**src/rtl/rsa_pkg.sv**
```systemverilog
`default_nettype none
// ============================================================================
//  Module   : rsa_pkg
//  Purpose  : Shared constants and FSM state type for the RSA modular
//             exponentiation block and its serial modular multiplier.
//  Contents : WIDTH, LATENCY, MM_CYCLES, state_t
//  Revision : 1.0 - initial release
// ============================================================================
package rsa_pkg;

  localparam int WIDTH     = 32;
  // Cycles from the start cycle of a multiply through its done cycle.
  localparam int MM_CYCLES = 33;
  // Accept edge to out_valid for valid operands: CHECK, 64 multiplies, DONE.
  localparam int LATENCY   = 2 + 2 * WIDTH * MM_CYCLES;

  typedef enum logic [2:0] {
    IDLE  = 3'd0,
    CHECK = 3'd1,
    SQR   = 3'd2,
    MUL   = 3'd3,
    DONE  = 3'd4
  } state_t;

endpackage : rsa_pkg
`default_nettype wire

```
**src/rtl/rsa_modexp_modmul.sv**
```systemverilog
`default_nettype none
// ============================================================================
//  Module   : rsa_modmul
//  Purpose  : Serial shift-add modular multiplier, r = a*b mod n.
//             One start cycle latches the operands, then 32 iteration cycles
//             process a from MSB to LSB. done is high in the last iteration
//             cycle, during which r already shows the final product; after
//             that r holds the product until the next start.
//             Requires b < n and n >= 1 for a fully reduced result.
//  Ports    : clk, rst_n  - clock, asynchronous active-low reset
//             start       - begin a multiply (ignored while a multiply runs)
//             a, b, n     - multiplicand, multiplier, modulus
//             r           - result
//             done        - final iteration cycle
//  Revision : 1.0 - initial release
// ============================================================================
module rsa_modmul
  import rsa_pkg::*;
(
  input  logic             clk,
  input  logic             rst_n,
  input  logic             start,
  input  logic [WIDTH-1:0] a,
  input  logic [WIDTH-1:0] b,
  input  logic [WIDTH-1:0] n,
  output logic [WIDTH-1:0] r,
  output logic             done
);

  localparam logic [4:0] LAST_ITER = 5'(MM_CYCLES - 2);

  logic             active;
  logic [4:0]       iterCnt;
  logic [WIDTH-1:0] aReg;
  logic [WIDTH-1:0] bReg;
  logic [WIDTH-1:0] nReg;
  logic [WIDTH-1:0] accReg;

  logic [WIDTH+1:0] sum;
  logic [WIDTH+1:0] red1;
  logic [WIDTH+1:0] red2;
  logic [WIDTH+1:0] nWide;
  logic [WIDTH-1:0] nextAcc;

  // With acc < n and b < n the sum stays below 3n, so two conditional
  // subtractions always bring it back into [0, n). 34 bits hold 3n.
  always_comb begin
    nWide   = {2'b00, nReg};
    sum     = {1'b0, accReg, 1'b0} + {2'b00, (aReg[WIDTH-1] ? bReg : '0)};
    red1    = (sum  >= nWide) ? (sum  - nWide) : sum;
    red2    = (red1 >= nWide) ? (red1 - nWide) : red1;
    nextAcc = red2[WIDTH-1:0];
  end

  assign done = active && (iterCnt == LAST_ITER);
  assign r    = done ? nextAcc : accReg;

  always_ff @(posedge clk or negedge rst_n) begin
    if (!rst_n) begin
      active  <= 1'b0;
      iterCnt <= '0;
      aReg    <= '0;
      bReg    <= '0;
      nReg    <= '0;
      accReg  <= '0;
    end else if (!active) begin
      if (start) begin
        active  <= 1'b1;
        iterCnt <= '0;
        aReg    <= a;
        bReg    <= b;
        nReg    <= n;
        accReg  <= '0;
      end
    end else begin
      accReg  <= nextAcc;
      aReg    <= {aReg[WIDTH-2:0], 1'b0};
      iterCnt <= iterCnt + 5'd1;
      if (done) begin
        active <= 1'b0;
      end
    end
  end

endmodule : rsa_modmul
`default_nettype wire

```
**src/rtl/rsa_modexp.sv**
```systemverilog
`default_nettype none
// ============================================================================
//  Module   : rsa_modexp
//  Purpose  : Constant-time RSA decryption m = c^d mod n, left-to-right
//             binary exponentiation over all 32 exponent bits. Every bit
//             costs one square and one multiply regardless of its value.
//  Ports    : clk, rst_n          - clock, asynchronous active-low reset
//             in_valid, in_ready  - operand handshake (n, d, c)
//             m, err              - result and invalid-operand flag
//             out_valid,out_ready - result handshake
//             busy                - high whenever not IDLE
//  Revision : 1.0 - initial release
// ============================================================================
module rsa_modexp
  import rsa_pkg::*;
(
  input  logic             clk,
  input  logic             rst_n,
  input  logic             in_valid,
  output logic             in_ready,
  input  logic [WIDTH-1:0] n,
  input  logic [WIDTH-1:0] d,
  input  logic [WIDTH-1:0] c,
  output logic [WIDTH-1:0] m,
  output logic             err,
  output logic             out_valid,
  input  logic             out_ready,
  output logic             busy
);

  state_t           state;
  state_t           stateNext;

  logic [WIDTH-1:0] nReg;
  logic [WIDTH-1:0] dReg;
  logic [WIDTH-1:0] cReg;
  logic [WIDTH-1:0] acc;
  logic [4:0]       bitIdx;
  logic             launched;
  logic [WIDTH-1:0] mReg;
  logic             errReg;
  logic             outValid;

  logic             badOperands;
  logic             mmStart;
  logic [WIDTH-1:0] mmB;
  logic [WIDTH-1:0] mmR;
  logic             mmDone;
  logic             curBit;

  assign badOperands = (nReg < 32'd2) || (cReg >= nReg);
  assign curBit      = dReg[bitIdx];

  // Each SQR/MUL state issues exactly one start in its first cycle; the
  // multiplier is idle then because its done edge is also our state change.
  assign mmStart = ((state == SQR) || (state == MUL)) && !launched;
  assign mmB     = (state == MUL) ? cReg : acc;

  rsa_modmul u_modmul (
    .clk   (clk),
    .rst_n (rst_n),
    .start (mmStart),
    .a     (acc),
    .b     (mmB),
    .n     (nReg),
    .r     (mmR),
    .done  (mmDone)
  );

  always_ff @(posedge clk or negedge rst_n) begin
    if (!rst_n) begin
      state <= IDLE;
    end else begin
      state <= stateNext;
    end
  end

  always_comb begin
    stateNext = state;
    case (state)
      IDLE:    if (in_valid) stateNext = CHECK;
      CHECK:   stateNext = badOperands ? DONE : SQR;
      SQR:     if (mmDone) stateNext = MUL;
      MUL:     if (mmDone) stateNext = (bitIdx == 5'd0) ? DONE : SQR;
      DONE:    if (outValid && out_ready) stateNext = IDLE;
      default: stateNext = IDLE;
    endcase
  end

  always_ff @(posedge clk or negedge rst_n) begin
    if (!rst_n) begin
      nReg     <= '0;
      dReg     <= '0;
      cReg     <= '0;
      acc      <= '0;
      bitIdx   <= '0;
      launched <= 1'b0;
      mReg     <= '0;
      errReg   <= 1'b0;
      outValid <= 1'b0;
    end else begin
      if (mmStart) begin
        launched <= 1'b1;
      end else if (mmDone) begin
        launched <= 1'b0;
      end

      // out_valid trails DONE entry by one cycle and drops on the handshake.
      outValid <= (state == DONE) && !(outValid && out_ready);

      case (state)
        IDLE: begin
          if (in_valid) begin
            nReg   <= n;
            dReg   <= d;
            cReg   <= c;
            bitIdx <= 5'(WIDTH - 1);
            errReg <= 1'b0;
          end
        end
        CHECK: begin
          if (badOperands) begin
            errReg <= 1'b1;
            mReg   <= '0;
          end else begin
            acc <= {{(WIDTH-1){1'b0}}, 1'b1};
          end
        end
        SQR: begin
          if (mmDone) begin
            acc <= mmR;
          end
        end
        MUL: begin
          if (mmDone) begin
            // The product is always computed; only its use depends on d.
            if (curBit) begin
              acc <= mmR;
            end
            if (bitIdx == 5'd0) begin
              mReg <= curBit ? mmR : acc;
            end else begin
              bitIdx <= bitIdx - 5'd1;
            end
          end
        end
        default: ;
      endcase
    end
  end

  assign in_ready  = (state == IDLE);
  assign busy      = (state != IDLE);
  assign out_valid = outValid;
  assign m         = mReg;
  assign err       = errReg;

endmodule : rsa_modexp
`default_nettype wire
```
**config.mk**
```make
export PLATFORM = ihp-sg13g2
export DESIGN_NAME = rsa_modexp
export DESIGN_NICKNAME = d
export VERILOG_FILES = /design/src/rtl/rsa_pkg.sv /design/src/rtl/rsa_modexp_modmul.sv /design/src/rtl/rsa_modexp.sv
export SDC_FILE = /design/constraint.sdc
export NUM_CORES = 1
export LEC_CHECK = 0
export BUFFER_PORTS_ARGS = -buffer_cell sg13g2_buf_2
export CAP_MARGIN = 20
export CORE_UTILIZATION = 45
export CTS_BUF_LIST = sg13g2_buf_8
export CTS_CLUSTER_SIZE = 8
export DETAILED_ROUTE_END_ITERATION = 7
export GPL_ROUTABILITY_DRIVEN = 0
export SLEW_MARGIN = 20
export SYNTH_ARGS = -nofsm -noshare
export SYNTH_HDL_FRONTEND = slang
export SYNTH_SLANG_ARGS = --single-unit
```
**constraint.sdc**
```tcl
create_clock -name clk -period 5.4 [get_ports clk]
set_clock_uncertainty 0.1 [all_clocks]
set_input_delay 0.27 -clock clk [delete_from_list [all_inputs] [get_ports clk]]
set_output_delay 0.27 -clock clk [all_outputs]
set_load 0.02 [all_outputs]
```
# [Word level (Yosys, flattened, before mapping)]
# Index checks and enable logic that the tools add are counted.
[classes] n_mux=40 addsub=5 order_cmp=5 bitwise_logic=1 n_eq_ne=13 n_reduce_logical=24
[op_table] operator="two-way mux 32 bit" n=14
[op_table] operator="one-hot mux 32 bit (3 select lines)" n=1
[op_table] operator=">= comparator 34 x 32 -> 1 bit" n=2
[op_table] operator="one-hot mux 32 bit (2 select lines)" n=1
[op_table] operator="adder 33 x 32 -> 34 bit" n=1
[op_table] operator="two-way mux 34 bit" n=1
[op_table] operator="subtractor 34 x 32 -> 34 bit" n=1
[op_table] operator=">= comparator 32 bit" n=1
[op_table] operator="< comparator 32 x 2 -> 1 bit (second input constant)" n=1
[op_table] operator="subtractor 32 bit" n=1
[op_table] operator="two-way mux 5 bit" n=5
[op_table] operator="two-way mux 3 bit" n=6
[op_table] operator="AND reduction 4 bit" n=4
[op_table] operator="one-hot mux 3 bit (5 select lines)" n=1
[op_table] operator="!= test 2 bit (second input constant)" n=5
[op_table] operator="one-hot mux 5 bit (2 select lines)" n=1
[op_table] operator="nonzero test 2 bit" n=5
[op_table] operator="two-way mux 1 bit" n=8
[op_table] operator="== test 3 x 2 -> 1 bit (second input constant)" n=2
[op_table] operator="< comparator 5 x 6 -> 1 bit (second input constant)" n=1
[op_table] operator="!= test 2 x 1 -> 1 bit (second input constant)" n=3
[op_table] operator="nonzero test 3 bit" n=2
[op_table] operator="adder 5 x 1 -> 5 bit (second input constant)" n=1
[op_table] operator="binary-select mux 1 bit (select 5 bit)" n=1
[op_table] operator="other kinds (13)" n=19
[totals] wordCells=104 out_inout_bits=36 regBits=305 input_bits=100

# [Logic depth before layout (Yosys ltp)]
# Gate-level depths: netlist (run 1).
[depth] word_depth=10 depth_mapped=49

# [By module]
# Synthesis (run 1) repeated with hierarchy kept, for this count alone.
[hier_totals] cells_unflattened=3123 area_unflattened_um2=44400.6
[modules_own_cells] mod="rsa_modmul" area_per_inst_um2=28397.1 n_inst=1 seq_area_each_um2=6564.5 cells_each=2298
[modules_own_cells] mod="rsa_modexp" area_per_inst_um2=16003.5 n_inst=1 seq_area_each_um2=8377.1 cells_each=825

# [Worst setup path after synthesis (run 1)]
# Ideal clock, no wire load.
[synth_timing] kind="flip-flop to flip-flop" startpoint="register u_modmul.accReg[0]" endpoint="register mReg[13], in the netlist m[13]" slack_ps=189 required_time_ps=5174 synth_period_minus_slack_ps=5211 setup_time_ps=126 arrival_ps=4985 path_buffers=13 stages_incl_launch_ff=44 path_cell_list="dfrbpq_1 -> buf_8 -> a21o_1 -> a221oi_1 -> buf_4 -> o21ai_1 -> a221oi_1 -> buf_8 -> nor2_2 -> buf_8 -> a221oi_1 -> buf_4 -> o21ai_1 -> o21ai_1 -> buf_2 -> nand4_1 -> or2_1 -> a21o_2 -> (+8 left out) -> a221oi_1 -> buf_4 -> nor4_2 -> a21oi_2 -> a221oi_1 -> or4_1 -> a22oi_1 -> o21ai_1 -> nand3_1 -> buf_4 -> nand2_2 -> buf_8 -> buf_16 -> mux2_1 -> xnor2_1 -> mux2_1 -> o21ai_1 -> o21ai_1"
[synth_via] elab_chain_len=9 word_cells_on_any_way=11 cone_classes="add/sub (3); order compare (2); mux (6)"
[synth_lines] item="from (decl)" line_no="rsa_modexp_modmul.sv:37" source="logic [WIDTH-1:0] accReg;"
[synth_lines] item="from (signal assigned)" line_no="rsa_modexp_modmul.sv:76" source="accReg <= nextAcc;"
[synth_lines] item="adder 33 x 32 -> 34 bit *" line_no="rsa_modexp_modmul.sv:49" source="sum = {1'b0, accReg, 1'b0} + {2'b00, (aReg[WIDTH-1] ? bReg : '0)};"
[synth_lines] item="subtractor 34 x 32 -> 34 bit or >= comparator 34 x 32 -> 1 bit (tied branches)" line_no="rsa_modexp_modmul.sv:50" source="red1 = (sum >= nWide) ? (sum - nWide) : sum;"
[synth_lines] item="two-way mux 34 bit *" line_no="rsa_modexp_modmul.sv:50"
[synth_lines] item="subtractor 32 bit or >= comparator 34 x 32 -> 1 bit (tied branches)" line_no="rsa_modexp_modmul.sv:51" source="red2 = (red1 >= nWide) ? (red1 - nWide) : red1;"
[synth_lines] item="two-way mux 32 bit *" line_no="rsa_modexp_modmul.sv:51"
[synth_lines] item="two-way mux 32 bit *"
[synth_lines] item="two-way mux 32 bit *" line_no="rsa_modexp.sv:140" source="if (bitIdx == 5'd0) begin"
[synth_lines] item="two-way mux 32 bit *" line_no="rsa_modexp.sv:135" source="if (mmDone) begin"
[synth_lines] item="one-hot mux 32 bit (2 select lines) *" line_no="rsa_modexp.sv:111" source="case (state)"
[synth_lines] item="to (signal assigned)" line_no="rsa_modexp.sv:141" source="mReg <= curBit ? mmR : acc;"
[synth_lines] item="to (decl)" line_no="rsa_modexp.sv:40" source="logic [WIDTH-1:0] mReg;"
# Mark *: on every way between the ends. The rest lies on a longest branch, timed or not. The select of a mux whose other input is x is not followed.
# A chain may end at the register's enable or synchronous reset.

# [Worst setup path after layout (run 1)]
[layout_timing] startpoint="register u_modmul.accReg[0]" endpoint="register u_modmul.accReg[20]"
[layout_via] elab_chain_len=6 word_cells_on_any_way=8 cone_classes="add/sub (3); order compare (2); mux (3)"
[layout_lines] item="adder 33 x 32 -> 34 bit *" line_no="rsa_modexp_modmul.sv:49"
[layout_lines] item="subtractor 34 x 32 -> 34 bit or >= comparator 34 x 32 -> 1 bit (tied branches)" line_no="rsa_modexp_modmul.sv:50"
[layout_lines] item="two-way mux 34 bit *" line_no="rsa_modexp_modmul.sv:50"
[layout_lines] item="subtractor 32 bit or >= comparator 34 x 32 -> 1 bit (tied branches)" line_no="rsa_modexp_modmul.sv:51"
[layout_lines] item="two-way mux 32 bit *" line_no="rsa_modexp_modmul.sv:51"
[layout_lines] item="two-way mux 32 bit *" line_no="rsa_modexp_modmul.sv:66" source="end else if (!active) begin"
# Mark *: on every way between the ends. The rest lies on a longest branch, timed or not.

==> results.cfg, run 1 <==
[die]
ios = 136
core-area_um2 = 96400
dieHeight_um = 347
tap_cells = 0
start_util = 0.453
die_w_um = 347
rows = 82
die-area_um2 = 120000

[finish]
nFillCells = 5627
drive_gt1_frac = 0.116
final_common_cell = buf_1
area_delta_synth_final_pct = 13.6
n_antenna_cell = 0
fin_cells = 3761
final_cell_mix = buf_1 (698), o21ai_1 (343), dfrbpq_1 (302), nand2_1 (287), a21oi_1 (238)
final_nets = 3857

[grt]
antenna_found_initial = 0
grtUsageTotal = 0.123
grt_first_pass_wirelength_um = 175000
grt_max_degree = 9
grt.overflow.total = 0
grt_pass1_vias = 24309

[logic_synthesis]
synth_comb_area_leader = simple AND/OR/NAND/NOR gates
synth.area.mux_share = 0.0793
synth_cells = 3141
avgSynthCellArea_um2 = 13.9
ys_ff_latch = 305
syn-cell-area_um2 = 43700
synthSimpleGateAreaFrac = 0.226
syn-num-nets = 3241
ys_types = 41
synth_xor_xnor_area_share = 0.0535
yosys.area.top_type = dfrbpq_1
synthFlopType = dfrbpq_1
synth_compound_area_frac = 0.190
yosysSeqAreaShare = 0.342
yosys_warnings = 1
synth_top_area_share = 0.342
synth_area_leaders = dfrbpq_1 (34%), o21ai_1 (7.1%), mux2_1 (7.1%)

[sta]
max_slew_margin = 0.731
drv_slew = 0
setup_viol = 95
period_minus_slack_ns = 5.76
drv_fanout = 0
final.setup.worst_slack_ns = -0.363
finalHoldViolCount = 0
rsz0062_at_grt = yes
worst_slew_pin_slew_ns = 0.675
fmax_mhz = 174
finalCritPeriodShare = 1.07

[drt]
drt_wl_total_um = 118000
routed_via_density = 6.77
wl_per_cell_um = 31.4
firstDrtPassIters = 5
num_vias = 25461
ant_nets = 0
drc = 0
drt-initial-drc-count = 2139

[setup_path]
crit_required_ns = 5.48
path_class = reg -> reg
path_buf_inv = 12
crit_fanout = 8
worst-endpoint-arrival_ns = 5.85
critPathCaptureType = register
cpPeakStageDelay_ns = 0.22
slowest_stage = nand3_1
critPathLaunchType = register
critPathTopFamily = compound AO/OA/AOI/OAI gates
path_common_cell = buf_2

[clocking]
clk_latency_ns = 0.32
clockBufferDepth = 3
cts.sinks = 305
clk_pin_slew_worst_paths_ns = 0.03
cts_tree = built
holdBufCountCts = 0
cts_buffers = 48
cts-htree-levels = 3
clockRootBuffer = buf_8

[flow_run]
drv_cap = 0

[place]
io_buffers = 135
dp.cells = 3619
dp_slack_ns = -0.495
post-dp-hpwl_um = 96300

[outcome]
violations = negative setup slack
outcome = complete, but fails checks

[worst_hold_path]
hold_class = in -> reg
final timing paths:
path | start | cells past startpoint | slack [ns] | to
worst max-delay path | u_modmul.accReg[0] | 42 | -0.36 | u_modmul.accReg[20]
worst min-delay path | d[5] | 2 | 0.06 | dReg[5]
worst max register to register | u_modmul.accReg[0] | 42 | -0.36 | u_modmul.accReg[20]
worst min register to register | u_modmul.aReg[27] | 2 | 0.19 | u_modmul.aReg[28]
max in group asynchronous | rst_n | 7 | 3.57 | u_modmul.accReg[13]
min in group asynchronous | rst_n | 1 | 0.11 | acc[0]
cell type report:
class,instances,area [um^2],share of cell area
clock buffers,49,1160,0.0233
clock inverters,5,30.8,0.000621
inverters,144,787,0.0159
multi-input cells,2277,24200,0.488
flip-flops and latches,305,14900,0.301
repair buffers,981,8500,0.171
cells by family after synthesis:
family | Yosys count
simple gates | 1112
compound gates | 824
buf+inv | 559
flops | 305
mux | 180
xor+xnor | 161
flip-flops by register name (all words and copies together) (netlist names):
register          flops
acc                  32
bitIdx                5
cReg                 32
dReg                 32
err                   1
launched              1
m                    32
nReg                 32
out_valid             1
state                 3
u_modmul.aReg        32
u_modmul.accReg      32
u_modmul.active       1
u_modmul.bReg        32
u_modmul.iterCnt      5
u_modmul.nReg        32
cells in the mapped netlist, types with 32 or more instances:
cell      number
o21ai_1      343
dfrbpq_1     305
nand2_1      297
buf_1        254
a21oi_1      250
nor2_1       217
mux2_1       170
inv_1        142
xnor2_1      123
and2_1       104
nand3_1      100
buf_2         96
a22oi_1       88
nor3_1        72
a221oi_1      70
a21o_1        65
nand2b_1      56
nor4_1        40
or2_1         40
xor2_1        38
nand4_1       36
buf_4         35
nor2b_1       32
stage by stage:
| step | hold WS (ns) | util | TNS [ns] | cell area [um^2] |
|---|---|---|---|---|
| 3_3_place_gp | 0.173 | 0.487 | -22.33 | 46900 |
| 3_5_place_dp | 0.178 | 0.487 | -31.54 | 46900 |
| 5_1_grt | 0.00673 | 0.515 | -58.92 | 49700 |
| 2_1_floorplan | 0.163 | - | 0 | 43700 |
| 4_1_cts | 0.0150 | 0.505 | -10.89 | 48700 |
| 6_report | 0.0552 | 0.515 | -21.54 | 49700 |
repair_timing:
action                     4_1_cts  5_1_grt
pin swaps                       61       72
setup buffers                   39       54
setup endpoints to repair       96       96
resized for setup               51       98
metal layers:
layer / global-route usage / vias up / wire, um
Metal1: - / 12279 / -
Metal2: 0.282 / 11770 / 54000
Metal3: 0.207 / 1353 / 54900
Metal4: 0.00980 / 59 / 9120
Metal5: 0 / - / 274
Power of run 1 is left out: the tool's default activity adds up to more than one toggle a clock period on the data nets, which glitch-free logic cannot reach.
==> run 2, diff against run 1 <==
--- a/config.mk
+++ b/config.mk
@@ -5,6 +5,7 @@
 export SDC_FILE = /design/constraint.sdc
 export NUM_CORES = 1
 export LEC_CHECK = 0
+export ABC_AREA = 1
 export BUFFER_PORTS_ARGS = -buffer_cell sg13g2_buf_2
 export CAP_MARGIN = 20
 export CORE_UTILIZATION = 45
@@ -12,6 +13,7 @@
 export CTS_CLUSTER_SIZE = 8
 export DETAILED_ROUTE_END_ITERATION = 7
 export GPL_ROUTABILITY_DRIVEN = 0
+export PLACE_DENSITY = 0.66
 export SLEW_MARGIN = 20
 export SYNTH_ARGS = -nofsm -noshare
 export SYNTH_HDL_FRONTEND = slang
==> results.cfg, run 2 <==
[worst_hold_path]
hold_path_startpoint = d[15]
hold_class = in -> reg
holdPathStages = 3

[finish]
area_delta_synth_final_pct = 21.1
drive_gt1_frac = 0.115
nFillCells = 4149
n_antenna_cell = 0
final_nets = 3323
final_cell_mix = buf_1 (676), nand2_1 (326), dfrbpq_1 (304), a21oi_1 (289)
final_common_cell = buf_1
fin_area_um2 = 40400

[clocking]
cts.sinks = 305
clockBufferDepth = 3
cts_tree = built
clockRootBuffer = buf_8
clk_latency_ns = 0.30
clk_pin_slew_worst_paths_ns = 0.04
cts_buffers = 48
cts-htree-levels = 3

[drt]
drt-initial-drc-count = 1101
routed_via_density = 5.75
num_vias = 18551
wl_per_cell_um = 23.5
drc = 0
firstDrtPassIters = 4
drt_wl_total_um = 75900
ant_nets = 0

[sta]
rsz0062_at_grt = yes
finalCritPeriodShare = 1.23
final.setup.worst_slack_ns = -1.23
setup_viol = 96
worst_slew_pin_slew_ns = 0.649
drv_fanout = 0
fmax_mhz = 151
hold-worst-slack_ns = 0.0533
max_slew_margin = 0.741
period_minus_slack_ns = 6.63
drv_slew = 0
finalHoldViolCount = 0

[setup_path]
worst-endpoint-arrival_ns = 6.70
path_class = reg -> reg
timing.rr.start = u_modmul.aReg[31]
path_common_cell = buf_1
path_buf_inv = 35
setup.worst_path.start = u_modmul.aReg[31]
critPathCaptureType = register
crit_fanout = 8
crit_required_ns = 5.47
critPathLaunchType = register
r2r_cells = 78
cpPeakStageDelay_ns = 0.26
critPathTopFamily = buffers and inverters
slowest_stage = dfrbpq_2
path_depth = 78

[place]
postPlaceCellArea_um2 = 38200
post-dp-hpwl_um = 61900
dp_slack_ns = -1.05
io_buffers = 135

[logic_synthesis]
synth_top_area_share = 0.448
ys_ff_latch = 305
synth_cells = 2444
yosys_warnings = 1
yosys.area.top_type = dfrbpq_1
syn-num-nets = 2544
synthMostInstantiatedCell = nand2_1
yosysSeqAreaShare = 0.448
ys_types = 30
avgSynthCellArea_um2 = 13.6
synthFlopType = dfrbpq_1
syn-cell-area_um2 = 33300
yosys-top-cells-count = nand2_1 (376), dfrbpq_1 (305), a21oi_1 (298)
synth_area_leaders = dfrbpq_1 (45%), nand2_1 (8.2%), a21oi_1 (8.1%)

[die]
ios = 136
start_util = 0.457
die_w_um = 307
tap_cells = 0
core-area_um2 = 72900
rows = 71
die-area_um2 = 94400
dieHeight_um = 307

[grt]
grtUsageTotal = 0.103
grt_pass1_vias = 18410
antenna_found_initial = 0
grt.overflow.total = 0
grt_max_degree = 9
grt_first_pass_wirelength_um = 117000

[outcome]
outcome = complete, but fails checks
violations = negative setup slack

[flow_run]
drv_cap = 0
## run 2: cell types whose count changed in the layout (fill, tap and decap cells not counted), moves of 39 or more
| cell | change |
|---|---|
| and2_1 | -96 |
| a221oi_1 | -65 |
| inv_1 | +140 |
| a21oi_1 | +51 |
| mux2_1 | -125 |
| xnor2_1 | -82 |
| or2_1 | -39 |
| nand2_2 | +88 |
| o21ai_1 | -138 |
| buf_2 | -65 |
| nor2_1 | +89 |
| nand2_1 | +39 |
| a21o_1 | -56 |
## run 2: per-layer routing
| layer | share of wire | vias up | global-route usage | routed length (um) |
|---|---|---|---|---|
| Metal4 | 0.035 | 0 | 0.00306 | 2650 |
| Metal5 | 0 | - | 0 | 0 |
| Metal3 | 0.49 | 449 | 0.183 | 37100 |
| Metal2 | 0.48 | 8288 | 0.230 | 36200 |
| Metal1 | - | 9814 | - | - |
## run 2: layout make-up
type | count | area, um^2 | area share
repair buffers | 867 | 6950 | 0.172
clock buffers | 49 | 1160 | 0.0286
multi-input cells | 1717 | 15700 | 0.390
flip-flops and latches | 305 | 14900 | 0.370
inverters | 284 | 1550 | 0.0384
clock inverters | 4 | 27.2 | 0.000674
## run 2: what timing repair did
item | CTS | global route
gates resized for setup | 9 | 84
gates cloned | 0 | 0
hold buffers | 0 | 2
hold endpoints to repair | 0 | 2
setup endpoints to repair | 96 | 96
pin swaps | 14 | 44
setup buffers | 47 | 39
## run 2: per-stage QoR
step | util | TNS [ns] | instances
CTS | 0.545 | -83.15 | 3193
floorplan | - | -19.25 | 2444
global placement | 0.523 | -62.73 | 3093
global route | 0.554 | -165.15 | 3226
detailed placement | 0.523 | -89.15 | 3093
finish | 0.554 | -104.45 | 3226
## run 2: cell families (layout without fill, tap and decap cells)
| logic type | Yosys count | count (layout) | share of synthesized area |
|---|---|---|---|
| AND/OR/NAND/NOR | 995 | 995 | 0.240 |
| AO/OA/AOI/OAI | 621 | 621 | 0.177 |
| buffers and inverters | 422 | 1204 | 0.0874 |
| flip-flops | 305 | 305 | 0.448 |
| XOR/XNOR | 64 | 64 | 0.0279 |
| multiplexers | 37 | 37 | 0.0201 |
## run 2: worst min-delay path: stages
cell and delay (ns):
buf_2 0.05, nor2_1 0.03, a21oi_1 0.03
## run 2: path summary, 6_finish.rpt
kind	to	slack (ns)
setup / recovery	acc[3]	-1.23
min in group asynchronous	nReg[27]	0.12
hold reg to reg	u_modmul.nReg[6]	0.19
hold / removal	dReg[15]	0.05
setup reg to reg	acc[3]	-1.23
max in group asynchronous	u_modmul.iterCnt[2]	3.66
Power of run 2 is left out for the same reason.
==> run 3, diff against run 2 <==
--- a/config.mk
+++ b/config.mk
@@ -13,8 +13,8 @@
 export CTS_CLUSTER_SIZE = 8
 export DETAILED_ROUTE_END_ITERATION = 7
 export GPL_ROUTABILITY_DRIVEN = 0
-export PLACE_DENSITY = 0.66
 export SLEW_MARGIN = 20
 export SYNTH_ARGS = -nofsm -noshare
 export SYNTH_HDL_FRONTEND = slang
+export SYNTH_HIERARCHICAL = 1
 export SYNTH_SLANG_ARGS = --single-unit
==> constraint.sdc (replaced) <==
create_clock -name clk -period 7.2 [get_ports clk]
set_clock_uncertainty 0.1 [all_clocks]
set_input_delay 0.36 -clock clk [delete_from_list [all_inputs] [get_ports clk]]
set_output_delay 0.36 -clock clk [all_outputs]
set_load 0.02 [all_outputs]
==> results.cfg, run 3 <==
[drt]
drt_wl_total_um = 80700
ant_nets = 0
num_vias = 18752
metal3WireLength_um = 33600
drt-initial-drc-count = 1219
firstDrtPassIters = 5
wl_metal2_um = 43100
wl_metal4_um = 3960
wl_per_cell_um = 26.8
drc = 0
routed_via_density = 6.24

[setup_path]
path_class = reg -> reg
path_buf_inv = 2
worst-endpoint-arrival_ns = 6.90
crit_fanout = 8
critPathLaunchType = register
crit_required_ns = 7.28
path_common_cell = nand2_2
critPathCaptureType = register
slowest_stage = dfrbpq_2
critPathTopFamily = simple AND/OR/NAND/NOR gates
cpPeakStageDelay_ns = 0.23

[clocking]
holdBufCountCts = 0
clockRootBuffer = buf_8
clk_pin_slew_worst_paths_ns = 0.03
cts_tree = built
cts-htree-levels = 3
cts_buffers = 48
clockBufferDepth = 3
clk_latency_ns = 0.31
cts.sinks = 305

[logic_synthesis]
yosys.area.top_type = dfrbpq_1
yosysSeqAreaShare = 0.411
synth_cells = 2664
synth_top_area_share = 0.411
synthMostInstantiatedCell = nand2_1
ys_types = 37
syn-num-nets = 2764
ys_ff_latch = 305
synthFlopType = dfrbpq_1
yosys-top-cells-count = nand2_1 (488), nand3_1 (318), dfrbpq_1 (305)
avgSynthCellArea_um2 = 13.7
yosys_warnings = 4
synth_area_leaders = dfrbpq_1 (41%), nand2_1 (9.7%), nand3_1 (7.9%)
syn-cell-area_um2 = 36400

[finish]
final_common_cell = nand2_1
n_antenna_cell = 0
fin_cells = 3005
final_cell_mix = nand2_1 (472), nand3_1 (318), dfrbpq_1 (304), nand2_2 (278), buf_1 (266)
nFillCells = 4777
area_delta_synth_final_pct = 9.32
drive_gt1_frac = 0.176
fin_area_um2 = 39800
final_nets = 3101

[die]
rows = 74
ios = 136
dieHeight_um = 319
tap_cells = 0
die-area_um2 = 102000
core-area_um2 = 79400
die_w_um = 319
start_util = 0.458

[grt]
grtUsageTotal = 0.102
grt_first_pass_wirelength_um = 124000
grt_pass1_vias = 18362
antenna_found_initial = 0
grt_use_metal2 = 0.260
grt.overflow.total = 0
grtUsagemetal4 = 0.00334
grtUsagemetal3 = 0.153
busiest_layer = Metal2
grt_max_degree = 9

[sta]
period_minus_slack_ns = 6.82
worst_slew_pin_slew_ns = 0.640
drv_fanout = 0
max_slew_margin = 0.745
fin_tns_setup_ns = 0
drv_slew = 0
fmax_mhz = 147
finalCritPeriodShare = 0.947
setup_viol = 0
hold-worst-slack_ns = 0.115
finalHoldViolCount = 0

[worst_hold_path]
hold_class = in -> reg

[flow_run]
drv_cap = 0

[place]
postPlaceCellArea_um2 = 37800
post-dp-hpwl_um = 66000
io_buffers = 135
dp.cells = 2890

[outcome]
outcome = completed
==> run 3: changes by cell type after synthesis, moves of 13 or more <==
cell	previous run	this run
nand3_1	101	318
nand2_2	52	262
a21oi_1	298	156
nand2_1	376	488
nor2_1	291	196
a22oi_1	101	20
inv_1	283	217
buf_1	125	65
nand2b_1	40	90
mux2_1	37	85
buf_2	1	34
o21ai_1	205	179
buf_8	3	19
nor2b_1	67	54
==> run 3: layer usage <==
| layer | vias up | part of all wire |
|---|---|---|
| Metal1 | 9573 | - |
| Metal2 | 8602 | 0.53 |
| Metal3 | 575 | 0.42 |
| Metal4 | 2 | 0.049 |
| Metal5 | - | 0.000062 |
==> run 3: area by class of cell <==
type / instances / area [um^2] / area share
Inverter: 228 / 1270 / 0.0319
Clock buffer: 50 / 1180 / 0.0297
Multi-Input combinational cell: 2003 / 19000 / 0.477
Timing Repair Buffer: 415 / 3390 / 0.0851
Clock inverter: 4 / 21.8 / 0.000547
Sequential cell: 305 / 14900 / 0.376
==> run 3: logic make-up after synthesis <==
logic type	count (synthesis)	synth area share
AOI/OAI and AO/OA	368	0.0944
xor gates and xnor gates	73	0.0291
muxes	85	0.0424
and+or+nand+nor	1477	0.351
buffers and inverters	356	0.0726
DFF	305	0.411
==> run 3: metrics by stage <==
stage / util / setup slack, ns
after detailed placement: 0.477 / 0.237
after global routing: 0.501 / -0.169
after global placement: 0.477 / 0.452
after CTS: 0.492 / 0.203
final: 0.501 / 0.383
after floorplan: - / 1.52
==> run 3: repair_timing <==
item,CTS,global route
setup buffers,0,61
endpoints found under the setup margin,0,95
resized for setup,0,58
==> run 3: worst register-to-register path, delay by kind of cell (launching register included) <==
kind                      cells  stage delay [ns]
and+or+nand+nor              63             5.07
DFF                           1             0.23
AOI/OAI and AO/OA             6             0.71
buffers and inverters         2             0.21
xor gates and xnor gates      2             0.38
==> run 3: final timing paths <==
path                                   start        to  slack (ns)  cells past startpoint
max                        u_modmul/aReg[31]     m[30]        0.38                     73
min                                    c[12]  cReg[12]        0.11                      3
max reg2reg                u_modmul/aReg[31]     m[30]        0.38                     73
min reg2reg                            m[13]     m[13]        0.19                      2
max in group asynchronous              rst_n   acc[20]        5.50                      6
min in group asynchronous              rst_n   dReg[9]        0.34                      2
Power of run 3 is left out for the same reason.
